### src/rtl/enc_dec_pkg.sv
// Shared definitions for the SECDED encoder and the decoder's re-encode path:
// width encodings, N/K lookup, data scatter and check-bit coverage masks.
package enc_dec_pkg;

  localparam int CW_MAX  = 32;
  localparam int NUM_CHK = 5;

  localparam logic [1:0] CW_8  = 2'b00;
  localparam logic [1:0] CW_16 = 2'b01;
  localparam logic [1:0] CW_32 = 2'b10;

  // Bit k of a mask is set at every codeword position whose index has bit k set.
  localparam logic [NUM_CHK-1:0][CW_MAX-1:0] CHK_MASK = {
    32'hFFFF_0000,
    32'hFF00_FF00,
    32'hF0F0_F0F0,
    32'hCCCC_CCCC,
    32'hAAAA_AAAA
  };

  typedef struct packed {
    logic [5:0] n;
    logic [4:0] k;
  } nk_t;

  // Codeword width N; any selector with bit 1 set means 32.
  function automatic logic [5:0] cw_n(input logic [1:0] w);
    if (w[1])      return 6'd32;
    else if (w[0]) return 6'd16;
    else           return 6'd8;
  endfunction

  // Data bit count K carried by a codeword of the selected width.
  function automatic logic [4:0] cw_k(input logic [1:0] w);
    if (w[1])      return 5'd26;
    else if (w[0]) return 5'd11;
    else           return 5'd4;
  endfunction

  function automatic nk_t nk_lookup(input logic [1:0] w);
    nk_t r;
    r.n = cw_n(w);
    r.k = cw_k(w);
    return r;
  endfunction

  // Check bit k exists only when its position 2^k lies inside the codeword.
  function automatic logic [NUM_CHK-1:0] chk_en(input logic [1:0] w);
    logic [NUM_CHK-1:0] en;
    for (int k = 0; k < NUM_CHK; k++) begin
      en[k] = ((1 << k) < int'(cw_n(w)));
    end
    return en;
  endfunction

  // Place data bits at the non-power-of-two positions in ascending order.
  // Check-bit positions, bit 0 and everything at or above N come out 0.
  function automatic logic [CW_MAX-1:0] scatter(input logic [25:0] d,
                                                input logic [1:0]  w);
    nk_t              nk;
    logic [CW_MAX-1:0] s;
    int               idx;
    nk  = nk_lookup(w);
    s   = '0;
    idx = 0;
    for (int p = 1; p < CW_MAX; p++) begin
      if ((p & (p - 1)) != 0) begin
        if ((p < int'(nk.n)) && (idx < int'(nk.k))) begin
          s[p] = d[idx];
        end
        idx++;
      end
    end
    return s;
  endfunction

endpackage

### src/rtl/enc_parity_gen.sv
// Combinational check-bit and overall-parity generator for a scattered word.
// Shared between the encoder and the decoder's re-encode comparator.
module enc_parity_gen
  import enc_dec_pkg::*;
(
  input  logic [CW_MAX-1:0]  scat_in,
  input  logic [1:0]         width_in,
  output logic [NUM_CHK-1:0] chk_out,
  output logic               parity_out
);

  logic [NUM_CHK-1:0] en;

  // Check bits from coverage masks; overall parity spans data and check bits.
  always_comb begin
    en = chk_en(width_in);
    for (int k = 0; k < NUM_CHK; k++) begin
      chk_out[k] = en[k] & (^(scat_in & CHK_MASK[k]));
    end
    parity_out = (^scat_in) ^ (^chk_out);
  end

endmodule

### src/rtl/enc_codeword_encoder.sv
// Two-stage extended-Hamming (SECDED) encoder with valid/ready on both sides.
// Stage 1 holds the scattered data word, stage 2 the finished codeword.
module enc_codeword_encoder
  import enc_dec_pkg::*;
#(
  parameter int MAX_WIDTH = 32,
  parameter int CNT_W     = 16
) (
  input  logic                 clk,
  input  logic                 rst_n,
  input  logic                 in_valid,
  output logic                 in_ready,
  input  logic [25:0]          data_in,
  input  logic [1:0]           codeword_width,
  output logic                 out_valid,
  input  logic                 out_ready,
  output logic [MAX_WIDTH-1:0] codeword_out,
  output logic [1:0]           width_out,
  output logic [CNT_W-1:0]     enc_count
);

  logic                 v1_q, v1_d;
  logic [MAX_WIDTH-1:0] s1_q, s1_d;
  logic [1:0]           w1_q, w1_d;
  logic                 v2_q, v2_d;
  logic [MAX_WIDTH-1:0] cw_q, cw_d;
  logic [1:0]           w2_q, w2_d;
  logic [CNT_W-1:0]     cnt_q, cnt_d;

  logic                 adv1, adv2, accept;
  logic [NUM_CHK-1:0]   chk;
  logic                 par;
  logic [MAX_WIDTH-1:0] cw_full;

  enc_parity_gen u_parity (
    .scat_in    (s1_q),
    .width_in   (w1_q),
    .chk_out    (chk),
    .parity_out (par)
  );

  // Merge check bits and overall parity into the stage-1 scattered word.
  always_comb begin
    cw_full    = s1_q;
    for (int k = 0; k < NUM_CHK; k++) begin
      cw_full[1 << k] = chk[k];
    end
    cw_full[0] = par;
  end

  // Handshake and next-state for both stages and the delivery counter.
  // NOTE: every _d gets a hold default first, so no path leaves it unassigned and no latch is inferred.
  always_comb begin
    v1_d  = v1_q;
    s1_d  = s1_q;
    w1_d  = w1_q;
    v2_d  = v2_q;
    cw_d  = cw_q;
    w2_d  = w2_q;

    adv2     = !v2_q || out_ready;
    adv1     = !v1_q || adv2;
    in_ready = adv1;
    accept   = in_valid && in_ready;

    if (adv1) begin
      v1_d = accept;
      if (accept) begin
        s1_d = scatter(data_in, codeword_width);
        w1_d = codeword_width;
      end
    end

    if (adv2) begin
      v2_d = v1_q;
      if (v1_q) begin
        cw_d = cw_full;
        w2_d = w1_q;
      end
    end

    cnt_d = cnt_q + CNT_W'(v2_q && out_ready);
  end

  // Pipeline and counter registers; reset empties the pipe and clears outputs.
  // NOTE: state flops use non-blocking assignments so all stages update together on the edge.
  always_ff @(posedge clk or negedge rst_n) begin
    if (!rst_n) begin
      v1_q  <= 1'b0;
      s1_q  <= '0;
      w1_q  <= '0;
      v2_q  <= 1'b0;
      cw_q  <= '0;
      w2_q  <= '0;
      cnt_q <= '0;
    end else begin
      v1_q  <= v1_d;
      s1_q  <= s1_d;
      w1_q  <= w1_d;
      v2_q  <= v2_d;
      cw_q  <= cw_d;
      w2_q  <= w2_d;
      cnt_q <= cnt_d;
    end
  end

  assign out_valid    = v2_q;
  assign codeword_out = cw_q;
  assign width_out    = w2_q;
  assign enc_count    = cnt_q;

endmodule

### config.mk
export PLATFORM = asap7
export DESIGN_NAME = enc_codeword_encoder
export DESIGN_NICKNAME = d
export VERILOG_FILES = /design/src/rtl/enc_dec_pkg.sv /design/src/rtl/enc_parity_gen.sv /design/src/rtl/enc_codeword_encoder.sv
export SDC_FILE = /design/constraint.sdc
export NUM_CORES = 1
export LEC_CHECK = 0
export ABC_AREA = 1
export CAP_MARGIN = 20
export CELL_PAD_IN_SITES_DETAIL_PLACEMENT = 1
export CELL_PAD_IN_SITES_GLOBAL_PLACEMENT = 1
export CORE_MARGIN = 0.5
export CORE_UTILIZATION = 40
export CORNER = WC
export CTS_BUF_LIST = BUFx4_ASAP7_75t_R
export DETAILED_ROUTE_END_ITERATION = 12
export DONT_BUFFER_PORTS = 1
export GPL_ROUTABILITY_DRIVEN = 0
export HOLD_SLACK_MARGIN = 12.0
export PLACE_DENSITY = 0.73
export SETUP_SLACK_MARGIN = 50.0
export SLEW_MARGIN = 20
export SYNTH_ARGS = -nofsm -noshare
export SYNTH_HDL_FRONTEND = slang
export SYNTH_HIERARCHICAL = 1
export SYNTH_MINIMUM_KEEP_SIZE = 0
export SYNTH_SLANG_ARGS = --single-unit
### constraint.sdc
# times in ps, capacitances in fF
create_clock -name clk -period 493 [get_ports clk]
set_clock_uncertainty 20 [all_clocks]
set_input_delay 49.3 -clock clk [delete_from_list [all_inputs] [get_ports clk]]
set_output_delay 49.3 -clock clk [all_outputs]
set_load 1 [all_outputs]
---- Word level (Yosys, flattened, before mapping) ----
Index checks and enable logic that the tools add are counted.
operators by class
  multiplexer cells ....................... 36
  reduce and logical (&&, ||, !) cells .... 41
  bitwise gates (word level) .............. 6
  order comparisons ....................... 57
  add/sub/neg operators ................... 1
operators by type and width
  kind                number
  $reduce_xor 32->1   6
  $lt 5x6->1 const A  16
  $lt 5x5->1 const A  10
  $lt 4x6->1 const A  8
  $lt 4x5->1 const A  8
  $logic_and 1x1->1   28
  $mux 1              26
  $mux 5              5
  $lt 3x6->1 const A  4
  $mux 6              4
  $lt 3x5->1 const A  4
  $add 16x1->16       1
  $lt 2x6->1 const A  2
  $lt 1x5->1 const A  2
  $lt 2x5->1 const A  2
  $lt 1x6->1 const A  1
  $and 1x1->1         5
  $reduce_xor 5->1    1
  $mux 4              1
  $reduce_and 2->1    2
  $logic_not 1->1     2
  $logic_or 1x1->1    2
  $xor 1x1->1         1
word-level totals
  input port bits ......................... 32
  register bits after elaboration ......... 80
  logic and storage cells ................. 148
  output and inout bits ................... 52

---- Depth between registers and ports, before layout ----
Gate-level depths: netlist (run 1).
  depth in word-level cells ............... 9
  gate-level depth with buffers ........... 10
  mapped depth without buffers ............ 10

---- Cells and area by module ----
The synthesis (run 1) kept the hierarchy.
modules (own cells, without submodules)
  module                sequential area each (µm²)  area each (µm²)  cells each  instances
  enc_codeword_encoder  30.326                      57.781           397         1
  enc_parity_gen        0.000                       12.378           82          1

---- Worst setup path before layout (run 1) ----
OpenSTA, ideal clock, no wires.
  path type ............................... flip-flop to flip-flop
  from .................................... reg s1_q[31]
  to ...................................... reg cw_q[0] (netlist: codeword_out[0])
  path buffers ............................ 0
  required time ........................... 461.1 ps
  cell stages (with the launch flop) ...... 11
  period minus slack after synthesis ...... 524.0 ps
  library setup time ...................... 11.9 ps
  path slack .............................. -31.0 ps
  arrival time ............................ 492.1 ps
  cell sequence ........................... DFFASRHQNx1 > INVx1 > XOR2x1 > XOR2x2 > XOR2x2 > XNOR2x2 > NOR2x2 > OAI21x1 > AOI21x1 > NOR2x2 > OA21x2
between the ends
  longest elaborated chain between the ends .. 4
  elaborated cells between the ends (all ways) .. 13
  classes of those cells .................. 6 x bitwise; 7 x reduce/logical
ends and longest elaborated chain
  what                    RTL line                     source
  from (decl)             enc_codeword_encoder.sv:23   logic [MAX_WIDTH-1:0] s1_q, s1_d;
  from (signal assigned)  enc_codeword_encoder.sv:90   s1_q <= '0;
  from (signal assigned)  enc_codeword_encoder.sv:98   s1_q <= s1_d;
  $reduce_xor 32->1       enc_parity_gen.sv:18         chk_out[k] = en[k] & (^(scat_in & CHK_MASK[k]));
  $and 1x1->1             enc_parity_gen.sv:18
  $reduce_xor 5->1        enc_parity_gen.sv:20         parity_out = (^scat_in) ^ (^chk_out);
  $xor 1x1->1 (*)         enc_parity_gen.sv:20
  named net par           enc_codeword_encoder.sv:32   logic par;
  to (signal assigned)    enc_codeword_encoder.sv:101  cw_q <= cw_d;
  to (decl)               enc_codeword_encoder.sv:26   logic [MAX_WIDTH-1:0] cw_q, cw_d;
Mark *: on every way through the listed nets, which the timed path passes. The rest lies on a longest branch.
A chain may end at the register's enable or synchronous reset.

---- Final worst setup path (run 1) ----
  from .................................... reg s1_q[29]
  to ...................................... reg cw_q[0] (netlist: codeword_out[0])
The elaborated chain is that of the path after synthesis.

==> results.ini, run 1 <==
[worst_hold_path]
worstHoldPathType=in -> reg

[critical_path]
crit_slowest_cell=DFFASRHQNx1
crit_chain=INVx2 -> XOR2x1 -> XOR2x2 -> XOR2x2 -> XNOR2x2 -> NOR2x2 -> NAND3x1 -> AOI21x1 -> NOR2x2 -> OA21x2
crit_required_ps=541
critPathLaunchType=flip-flop
path_class=reg -> reg
end_kind=flip-flop
crit_path_max_incr_delay_ps=107
worstPathMaxFanout=4
cp.arrival_ps=561

[sta]
hold_viol_final=0
post-route-period-util_pct=104.0
grt_setup_unrepaired=true
setup_slack_ps=-19.77
setup_viol=2
period_needed_ps=512.8
fmax_ghz=1.950
hold_slack_ps=19.46
max_slew_margin_pct=48.74
slew_viol_final=0
tightest_slew_ps=164.0

[placed_design]
numPortBuffers=0
place_ws_ps=-23.38
hpwl_um=946.1
placed_cell_area_um2=77.22
post-place-cells=684

[synth]
ys_seq_area_share_pct=43.23
synth-xor-area-share_pct=16.81
synth_warnings=33
synth_most_common_cell=INVx1
avgSynthCellArea_um2=0.1465
synth_compound_area_share_pct=12.68
synth-seq-cells=80
syn_area_um2=70.16
synth_comb_area_leader=simple AND/OR/NAND/NOR gates
synth-main-ff-cell=DFFASRHQNx1
async_flop_share_pct=100.0
synthAdderAreaFrac_pct=0
syn_inst=479
synth.largest_area_cell=DFFASRHQNx1
synth.cells.most_frequent=INVx1, DFFASRHQNx1, NOR2x1
netlist.area_leader.share_pct=43.23
synth.area.top_cells=DFFASRHQNx1, XOR2x2, INVx1
synth-simple-area-share_pct=16.85
yosysUniqueCellTypes=29

[final_layout]
n_antenna_cell=0
finalInstanceArea_um2=88.03
final_cells=822
final_nets=754
drive_above_1_share_pct=39.94
area_delta_synth_final_pct=25.48

[power]
clkPwrFrac_pct=13.0
p_leak_uw=0.7921
vdd_drop_max_v=0.002912
p_comb_share_pct=59.2
p_per_area_nw_per_um2=7233
p_int_uw=383.6
p_sw_share_pct=39.64
p_seq_share_pct=27.8
p_switching_uw=252.4

[grt]
grt_max_degree=81
grt_overflow=0
grt_pass1_vias=4784
grt_pass1_wl_mm=2.313
grt_usage_pct=9.249

[die]
coreArea_um2=170.8
ios=84
die_h_um=14.24
dieArea_um2=202.9
start_util_pct=41.09
num_rows=48
die_x_um=14.24

[clock_tree]
clk_latency_ps=94
clk_pin_slew_ps=38
cts_num_sinks=80
cts_max_path_buffers=2
cts-buffers-inserted=9
cts_tree=built
cts_root_buf=BUFx4
htree_levels=3

[route]
wl_per_cell_um=1.758
drt_first_pass_iters=4
via_per_inst=5.701
via_count=4686
routed_wirelength_mm=1.445
ant_nets=0
drt_iter0_drc=81
drc_errors=0

[outcome]
outcome=finished with violations
violations=negative setup slack

[run]
max_cap_viol_count=0

through the flow:
| stage | TNS, ps | utilization (%) | total power (uW) |
|---|---|---|---|
| finish | -37.84 | 51.55 | 636.8 |
| global route | -61.06 | 51.55 | 664.1 |
| CTS | -20.06 | 51.02 | 624.8 |
| detailed placement | -23.38 | 45.22 | 520.1 |
| global placement | -11.67 | 45.22 | 511.1 |
| floorplan | -20.51 | - | 477.8 |
path summary, 6_finish.rpt:
kind | start | end | slack, ps | cells past startpoint
worst max-delay path | s1_q[29] | codeword_out[0] | -20 | 10
worst min-delay path | out_ready | enc_count[0] | 19 | 4
worst max register to register | s1_q[29] | codeword_out[0] | -20 | 10
worst min register to register | w1_q[1] | w1_q[1] | 76 | 1
max in group asynchronous | rst_n | enc_count[5] | 368 | 4
min in group asynchronous | rst_n | codeword_out[21] | 27 | 4
sequential cells by signal, summed over array words and instances (netlist names):
signal,count
width_out,2
w1_q,2
v1_q,1
s1_q,26
enc_count,16
codeword_out,32
out_valid,1
kinds of logic after synthesis:
kind of cell           after synthesis
other                                2
flip-flops                          80
AND/OR/NAND/NOR                    117
AO/OA/AOI/OAI                       85
buffers and inverters              123
XOR/XNOR                            72
critical path, delay by kind of cell, from the launching register on:
family                    cells  cell delay [ps]
DFF                           1              107
xor gates and xnor gates      4              210
AOI/OAI and AO/OA             2               56
and+or+nand+nor               3               64
buffers and inverters         1               29
power by group through the flow:
stage / sequential (uW) / clock [uW] / combinational, uW
final: 177 / 82.9 / 377
after detailed placement: 180 / 0 / 340
after CTS: 177 / 84.2 / 364
after global routing: 179 / 89.8 / 396
after floorplan: 179 / 0 / 299
after global placement: 179 / 0 / 332
cell type report:
class	instances	area, um2
repair buffers	160	12.10
tie cells	87	3.805
multi-input cells	274	32.59
well taps	96	2.799
fillers	1205	82.73
inverters	110	5.074
clock buffers	10	1.021
clock inverters	5	0.3208
flip-flops and latches	80	30.33
timing repair:
action | in CTS | in global routing
hold buffers | 111 | 2
endpoints found under the setup margin | 3 | 21
endpoints found under the hold margin | 123 | 2
pin swaps | 5 | 8
setup buffers | 2 | 8
cells in the final DEF (no fill, tap or decap), drive strengths merged:
cell,Yosys,layout
BUF,13,170
INV,110,115
DFFASRHQN,80,80
TIEHI,1,80
XOR2,63,63
NOR2,57,57
AO21,44,44
NAND2,29,29
AND2,19,19
OAI22,15,15
OA21,13,13
XNOR2,9,9
OAI21,8,8
NAND3,8,8
TIELO,1,7
AOI21,5,5
NOR3,4,4
routing by layer:
layer	routed length, um	vias to the layer above	track usage [%]
M7	0	-	0
M6	0	0	0
M5	52	0	2.868
M4	102	69	2.998
M3	790	205	20.67
M2	500	2613	18.29
M1	-	1799	-
(Power assumes the default switching activity.)
==> run 2, diff against run 1 <==
CELL_PAD_IN_SITES_DETAIL_PLACEMENT = unset   (was 1)
CELL_PAD_IN_SITES_GLOBAL_PLACEMENT = unset   (was 1)
PLACE_DENSITY = 0.62   (was 0.73)
==> results.ini, run 2 (same netlist as run 1, synthesis figures left out) <==
[outcome]
outcome=finished with violations
violations=negative setup slack

[grt]
grt_max_degree=81  ; unchanged
top_usage_layer=M2
grt_overflow=0  ; unchanged
m4_usage_pct=2.758  ; -0.24 points
grt_usage_pct=7.974  ; -1.3 points
use_m3_pct=16.44  ; -4.2 points
grt_pass1_vias=4465  ; -6.7%
grt_util_m2_pct=16.83  ; -1.5 points
grt_pass1_wl_mm=2.024  ; -12%

[critical_path]
worstPathMaxFanout=4  ; unchanged
crit_required_ps=559  ; +18 ps
rr_endpoint=codeword_out[0]
end_kind=flip-flop
rr_worst_depth=10  ; unchanged
reg2reg_from=s1_q[31]
cp.arrival_ps=578  ; +17 ps
r2r_slack_ps=-19  ; about the same
path_class=reg -> reg
critPathLaunchType=flip-flop

[placed_design]
numPortBuffers=0  ; unchanged
hpwl_um=873.9  ; -7.6%

[sta]
setup_slack_ps=-19.49  ; +0.2741 ps
max_slew_margin_pct=44.08  ; -4.7 points
slew_viol_final=0  ; unchanged
period_needed_ps=512.5  ; -0.2741 ps
setup_viol=1  ; -1
hold_viol_final=0  ; unchanged
tightest_slew_ps=178.9  ; +14.90 ps
fmax_ghz=1.951  ; about the same
post-route-period-util_pct=104.0  ; about the same
grt_setup_unrepaired=true
hold_slack_ps=21.22  ; +1.758 ps
tns_ps=-19.49  ; +18.35 ps

[route]
drc_errors=0  ; unchanged
route.m4.wl_um=103  ; +0.98%
m3_wirelength_um=631  ; -20%
routed_wirelength_mm=1.234  ; -15%
via_per_inst=5.522  ; -3.1%
drt_iter0_drc=53  ; -35%
m2_length_um=443  ; -11%
via_count=4489  ; -4.2%
ant_nets=0  ; unchanged
drt_first_pass_iters=3  ; -1
wl_per_cell_um=1.518  ; -14%

[die]
ios=84  ; unchanged
num_rows=48  ; unchanged
start_util_pct=41.09  ; unchanged
dieArea_um2=202.9  ; unchanged
coreArea_um2=170.8  ; unchanged
die_x_um=14.24  ; unchanged
die_h_um=14.24  ; unchanged

[clock_tree]
cts_num_sinks=80  ; unchanged
clk_pin_slew_ps=33  ; -5 ps
cts-buffers-inserted=9  ; unchanged
cts_max_path_buffers=2  ; unchanged
clk_latency_ps=93  ; about the same
cts_tree=built
cts_root_buf=BUFx4
htree_levels=3  ; unchanged

[power]
p_per_area_nw_per_um2=7002  ; -3.2%
p_sw_share_pct=38.88  ; -0.76 points
p_int_uw=372.4  ; -2.9%
clkPwrFrac_pct=12.7  ; -0.3 points
p_leak_uw=0.7792  ; -1.6%
vdd_drop_max_v=0.003270  ; +12%
p_seq_share_pct=28.9  ; +1.1 points
p_comb_share_pct=58.4  ; -0.8 points
p_switching_uw=237.3  ; -6.0%

[final_layout]
layout_commonest_cell=BUFx2
final_util_pct=51.06  ; -0.50 points
drive_above_1_share_pct=38.77  ; -1.2 points
n_antenna_cell=0  ; unchanged
final_nets=747  ; -0.93%
largest_register_ffs=32  ; unchanged
area_delta_synth_final_pct=24.27
final_cell_mix=BUFx2, INVx1, DFFASRHQNx1, TIEHIx1, NOR2x1

[run]
max_cap_viol_count=0  ; unchanged

[worst_hold_path]
worstHoldStart=data_in[3]
worstHoldPathType=in -> reg
hold_end=s1_q[7]
min_path_cells=4  ; unchanged

[run 2: changes by cell type in the layout (fill, tap and decap cells not counted), sizes merged]
cell	before	now
BUF	170	163
INV	115	113
[run 2: critical path: stages (launching register included)]
cell and delay [ps]:
DFFASRHQNx1 103, INVx2 25, XOR2x1 47, XOR2x2 53, XOR2x2 66, XNOR2x2 67
NOR2x2 22, OAI21x1 22, AOI21x1 27, NOR2x2 17, OA21x2 36
[run 2: layer usage]
layer | part of all wire (%) | vias up
M4 | 8.3 | 63
M5 | 4.5 | 0
M2 | 36 | 2441
M1 | - | 1783
M7 | 0 | -
M6 | 0 | 0
M3 | 51 | 202
[run 2: power by group through the flow]
stage	combinational, uW	sequential, uW	clock, uW
floorplan	299	179	0
global placement	331	179	0
detailed placement	336	179	0
CTS	354	176	80.0
global route	376	178	84.9
finish	357	176	77.4
[run 2: worst max path at each step]
stage | from | to | slack [ps]
CTS | s1_q[31] | codeword_out[0] | -23
detailed placement | s1_q[31] | codeword_out[0] | -19
finish | s1_q[31] | codeword_out[0] | -19
floorplan | s1_q[31] | codeword_out[0] | -21
global placement | s1_q[31] | codeword_out[0] | -11
global route | s1_q[31] | codeword_out[0] | -37
[run 2: cell type report]
type                    instances  area, um2
clock inverters                 3     0.1750
fillers                       874      83.57
repair buffers                153      11.49
flip-flops and latches         80      30.33
tie cells                      87      3.805
clock buffers                  10      1.021
inverters                     110      5.045
multi-input cells             274      32.53
well taps                      96      2.799
[run 2: metrics by stage]
stage	setup WS (ps)	std cells	power, uW	cell area, um2
finish	-19.49	813	610.5	87.19
global route	-37.48	813	638.8	87.19
global placement	-11.37	683	510.4	77.14
CTS	-22.69	806	609.9	86.58
detailed placement	-18.91	683	514.8	77.14
floorplan	-20.51	564	477.8	73.91
[run 2: repair_timing]
| action | CTS | global route |
|---|---|---|
| gates cloned | 0 | 0 |
| hold endpoints to repair | 124 | 3 |
| setup buffers | 0 | 4 |
| pin swaps | 3 | 2 |
| hold buffers | 110 | 3 |
| setup endpoints to repair | 3 | 7 |
==> run 3, diff against run 2 <==
BUFFER_PORTS_ARGS = -buffer_cell BUFx2_ASAP7_75t_R   (was unset)
DONT_BUFFER_PORTS = unset   (was 1)
PLACE_DENSITY = 0.66   (was 0.62)
==> results.ini, run 3 (same netlist as run 1, synthesis figures left out) <==
[outcome]
outcome=finished with violations
violations=negative setup slack

[die]
die_h_um=14.24  ; unchanged
start_util_pct=41.09  ; unchanged
num_rows=48  ; unchanged
coreArea_um2=170.8  ; unchanged
die_x_um=14.24  ; unchanged
dieArea_um2=202.9  ; unchanged
ios=84  ; unchanged

[final_layout]
final_cells=875  ; +7.6%
area_delta_synth_final_pct=30.86
layout_commonest_cell=BUFx2
num-fill-cells=850  ; -2.7%
final_util_pct=53.77  ; +2.7 points
final_nets=806  ; +7.9%
drive_above_1_share_pct=43.65  ; +4.9 points
n_antenna_cell=0  ; unchanged
largest_register_ffs=32  ; unchanged
final_cell_mix=BUFx2, INVx1, DFFASRHQNx1, TIEHIx1, NOR2x1

[worst_hold_path]
hold_end=enc_count[0]
worstHoldPathType=in -> reg
min_path_cells=4  ; unchanged
worstHoldStart=out_ready

[critical_path]
path_delay_family=XOR/XNOR gates
cp.arrival_ps=587  ; +8 ps
critPathLaunchType=flip-flop
reg2reg_from=s1_q[30]
path_class=reg -> reg
crit_required_ps=559  ; about the same
rr_endpoint=codeword_out[0]
worstPathMaxFanout=4  ; unchanged
crit_buf_inv=1  ; unchanged
crit_chain=INVx1 -> XOR2x1 -> XOR2x2 -> XOR2x2 -> XNOR2x2 -> NOR2x2 -> OAI21x1 -> AOI21x1 -> NOR2x2 -> OA21x2
crit_slowest_cell=DFFASRHQNx1
crit_path_max_incr_delay_ps=102  ; -2 ps
end_kind=flip-flop
r2r_slack_ps=-28  ; -8 ps
rr_worst_depth=10  ; unchanged

[sta]
grt_setup_unrepaired=true
period_needed_ps=520.6  ; +8.101 ps
max_slew_margin_pct=53.44  ; +9.4 points
fmax_ghz=1.921  ; -1.6%
slew_viol_final=0  ; unchanged
setup_slack_ps=-27.60  ; -8.101 ps
hold_slack_ps=19.36  ; -1.861 ps
setup_viol=2  ; +1
hold_viol_final=0  ; unchanged
tightest_slew_ps=149.0  ; -29.95 ps
post-route-period-util_pct=105.6  ; +1.6 points

[route]
drc_errors=0  ; unchanged
drt_first_pass_iters=2  ; -1
ant_nets=0  ; unchanged
wl_per_cell_um=1.434  ; -5.5%
via_count=4799  ; +6.9%
routed_wirelength_mm=1.255  ; +1.7%
via_per_inst=5.485  ; -0.67%
drt_iter0_drc=40  ; -25%

[run]
max_cap_viol_count=0  ; unchanged

[clock_tree]
cts_max_path_buffers=2  ; unchanged
cts-buffers-inserted=9  ; unchanged
cts_num_sinks=80  ; unchanged
htree_levels=3  ; unchanged
clk_pin_slew_ps=36  ; +3 ps
cts_root_buf=BUFx4
clk_latency_ps=94  ; about the same
cts_tree=built

[grt]
grt_pass1_vias=4884  ; +9.4%
grt_pass1_wl_mm=2.096  ; +3.6%
grt_usage_pct=8.148  ; +0.17 points
grt_overflow=0  ; unchanged
grt_max_degree=58  ; -28%

[power]
vdd_drop_max_v=0.003653  ; +12%
p_leak_uw=0.8630  ; +11%
total_power_uw=635.8  ; +4.1%
p_per_area_nw_per_um2=6925  ; -1.1%

[placed_design]
hpwl_um=926.6  ; +6.0%
post-place-cells=768  ; +12%
numPortBuffers=83  ; +83

run 3: cell types whose count changed in the layout (fill, tap and decap cells not counted):
| cell | change |
|---|---|
| BUFx8 | -1 |
| BUFx4 | +2 |
| INVx2 | +1 |
| BUFx6f | +2 |
| INVx3 | +1 |
| BUFx2 | +56 |
| BUFx3 | +1 |
run 3: worst max path at each step:
stage,from,to,slack [ps],depth (start not counted)
final,s1_q[30],codeword_out[0],-28,10
after floorplan,s1_q[31],codeword_out[0],-21,10
after detailed placement,s1_q[30],codeword_out[0],-20,10
after CTS,s1_q[31],codeword_out[0],-26,10
after global placement,s1_q[31],codeword_out[0],-10,10
after global routing,s1_q[30],codeword_out[0],-41,10
run 3: report_power, final:
part	switching [uW]	internal (uW)	leakage [uW]	total, uW
logic	175	200	0.665	376
clock network	49.8	33.6	0.0220	83.4
registers	19.8	157	0.176	177
run 3: routing by layer:
layer | up-vias | global-route usage, % | routed length, um
M7 | - | 0 | 0
M6 | 0 | 0 | 0
M5 | 0 | 3.180 | 51
M4 | 58 | 2.259 | 99
M3 | 227 | 16.94 | 640
M2 | 2609 | 17.45 | 463
M1 | 1905 | - | -
run 3: worst min-delay path: stages:
cell     delay (ps)
BUFx2            19
BUFx2            35
NAND2x1          18
XOR2x2           39
run 3: area by class of cell:
class                   count  area (um2)  area share [%]
clock inverters             5      0.3062          0.3335
tie cells                  87       3.805           4.145
flip-flops and latches     80       30.33           33.03
multi-input cells         274       32.53           35.43
repair buffers            212       15.88           17.29
clock buffers              11       1.123           1.223
well taps                  96       2.799           3.049
inverters                 110       5.045           5.495
run 3: per-stage QoR:
stage	setup WS [ps]	instance area [um2]	setup TNS, ps
after floorplan	-20.51	73.91	-20.51
after global placement	-10.29	83.53	-10.29
after detailed placement	-20.46	83.53	-20.46
after CTS	-26.26	91.42	-30.50
after global routing	-40.87	91.81	-57.99
final	-27.60	91.81	-33.69
run 3: repair_timing:
item | 4_1_cts | 5_1_grt
endpoints found under the hold margin | 87 | 3
setup buffers | 1 | 2
pin swaps | 5 | 7
setup endpoints to repair | 4 | 5
hold buffers | 86 | 2
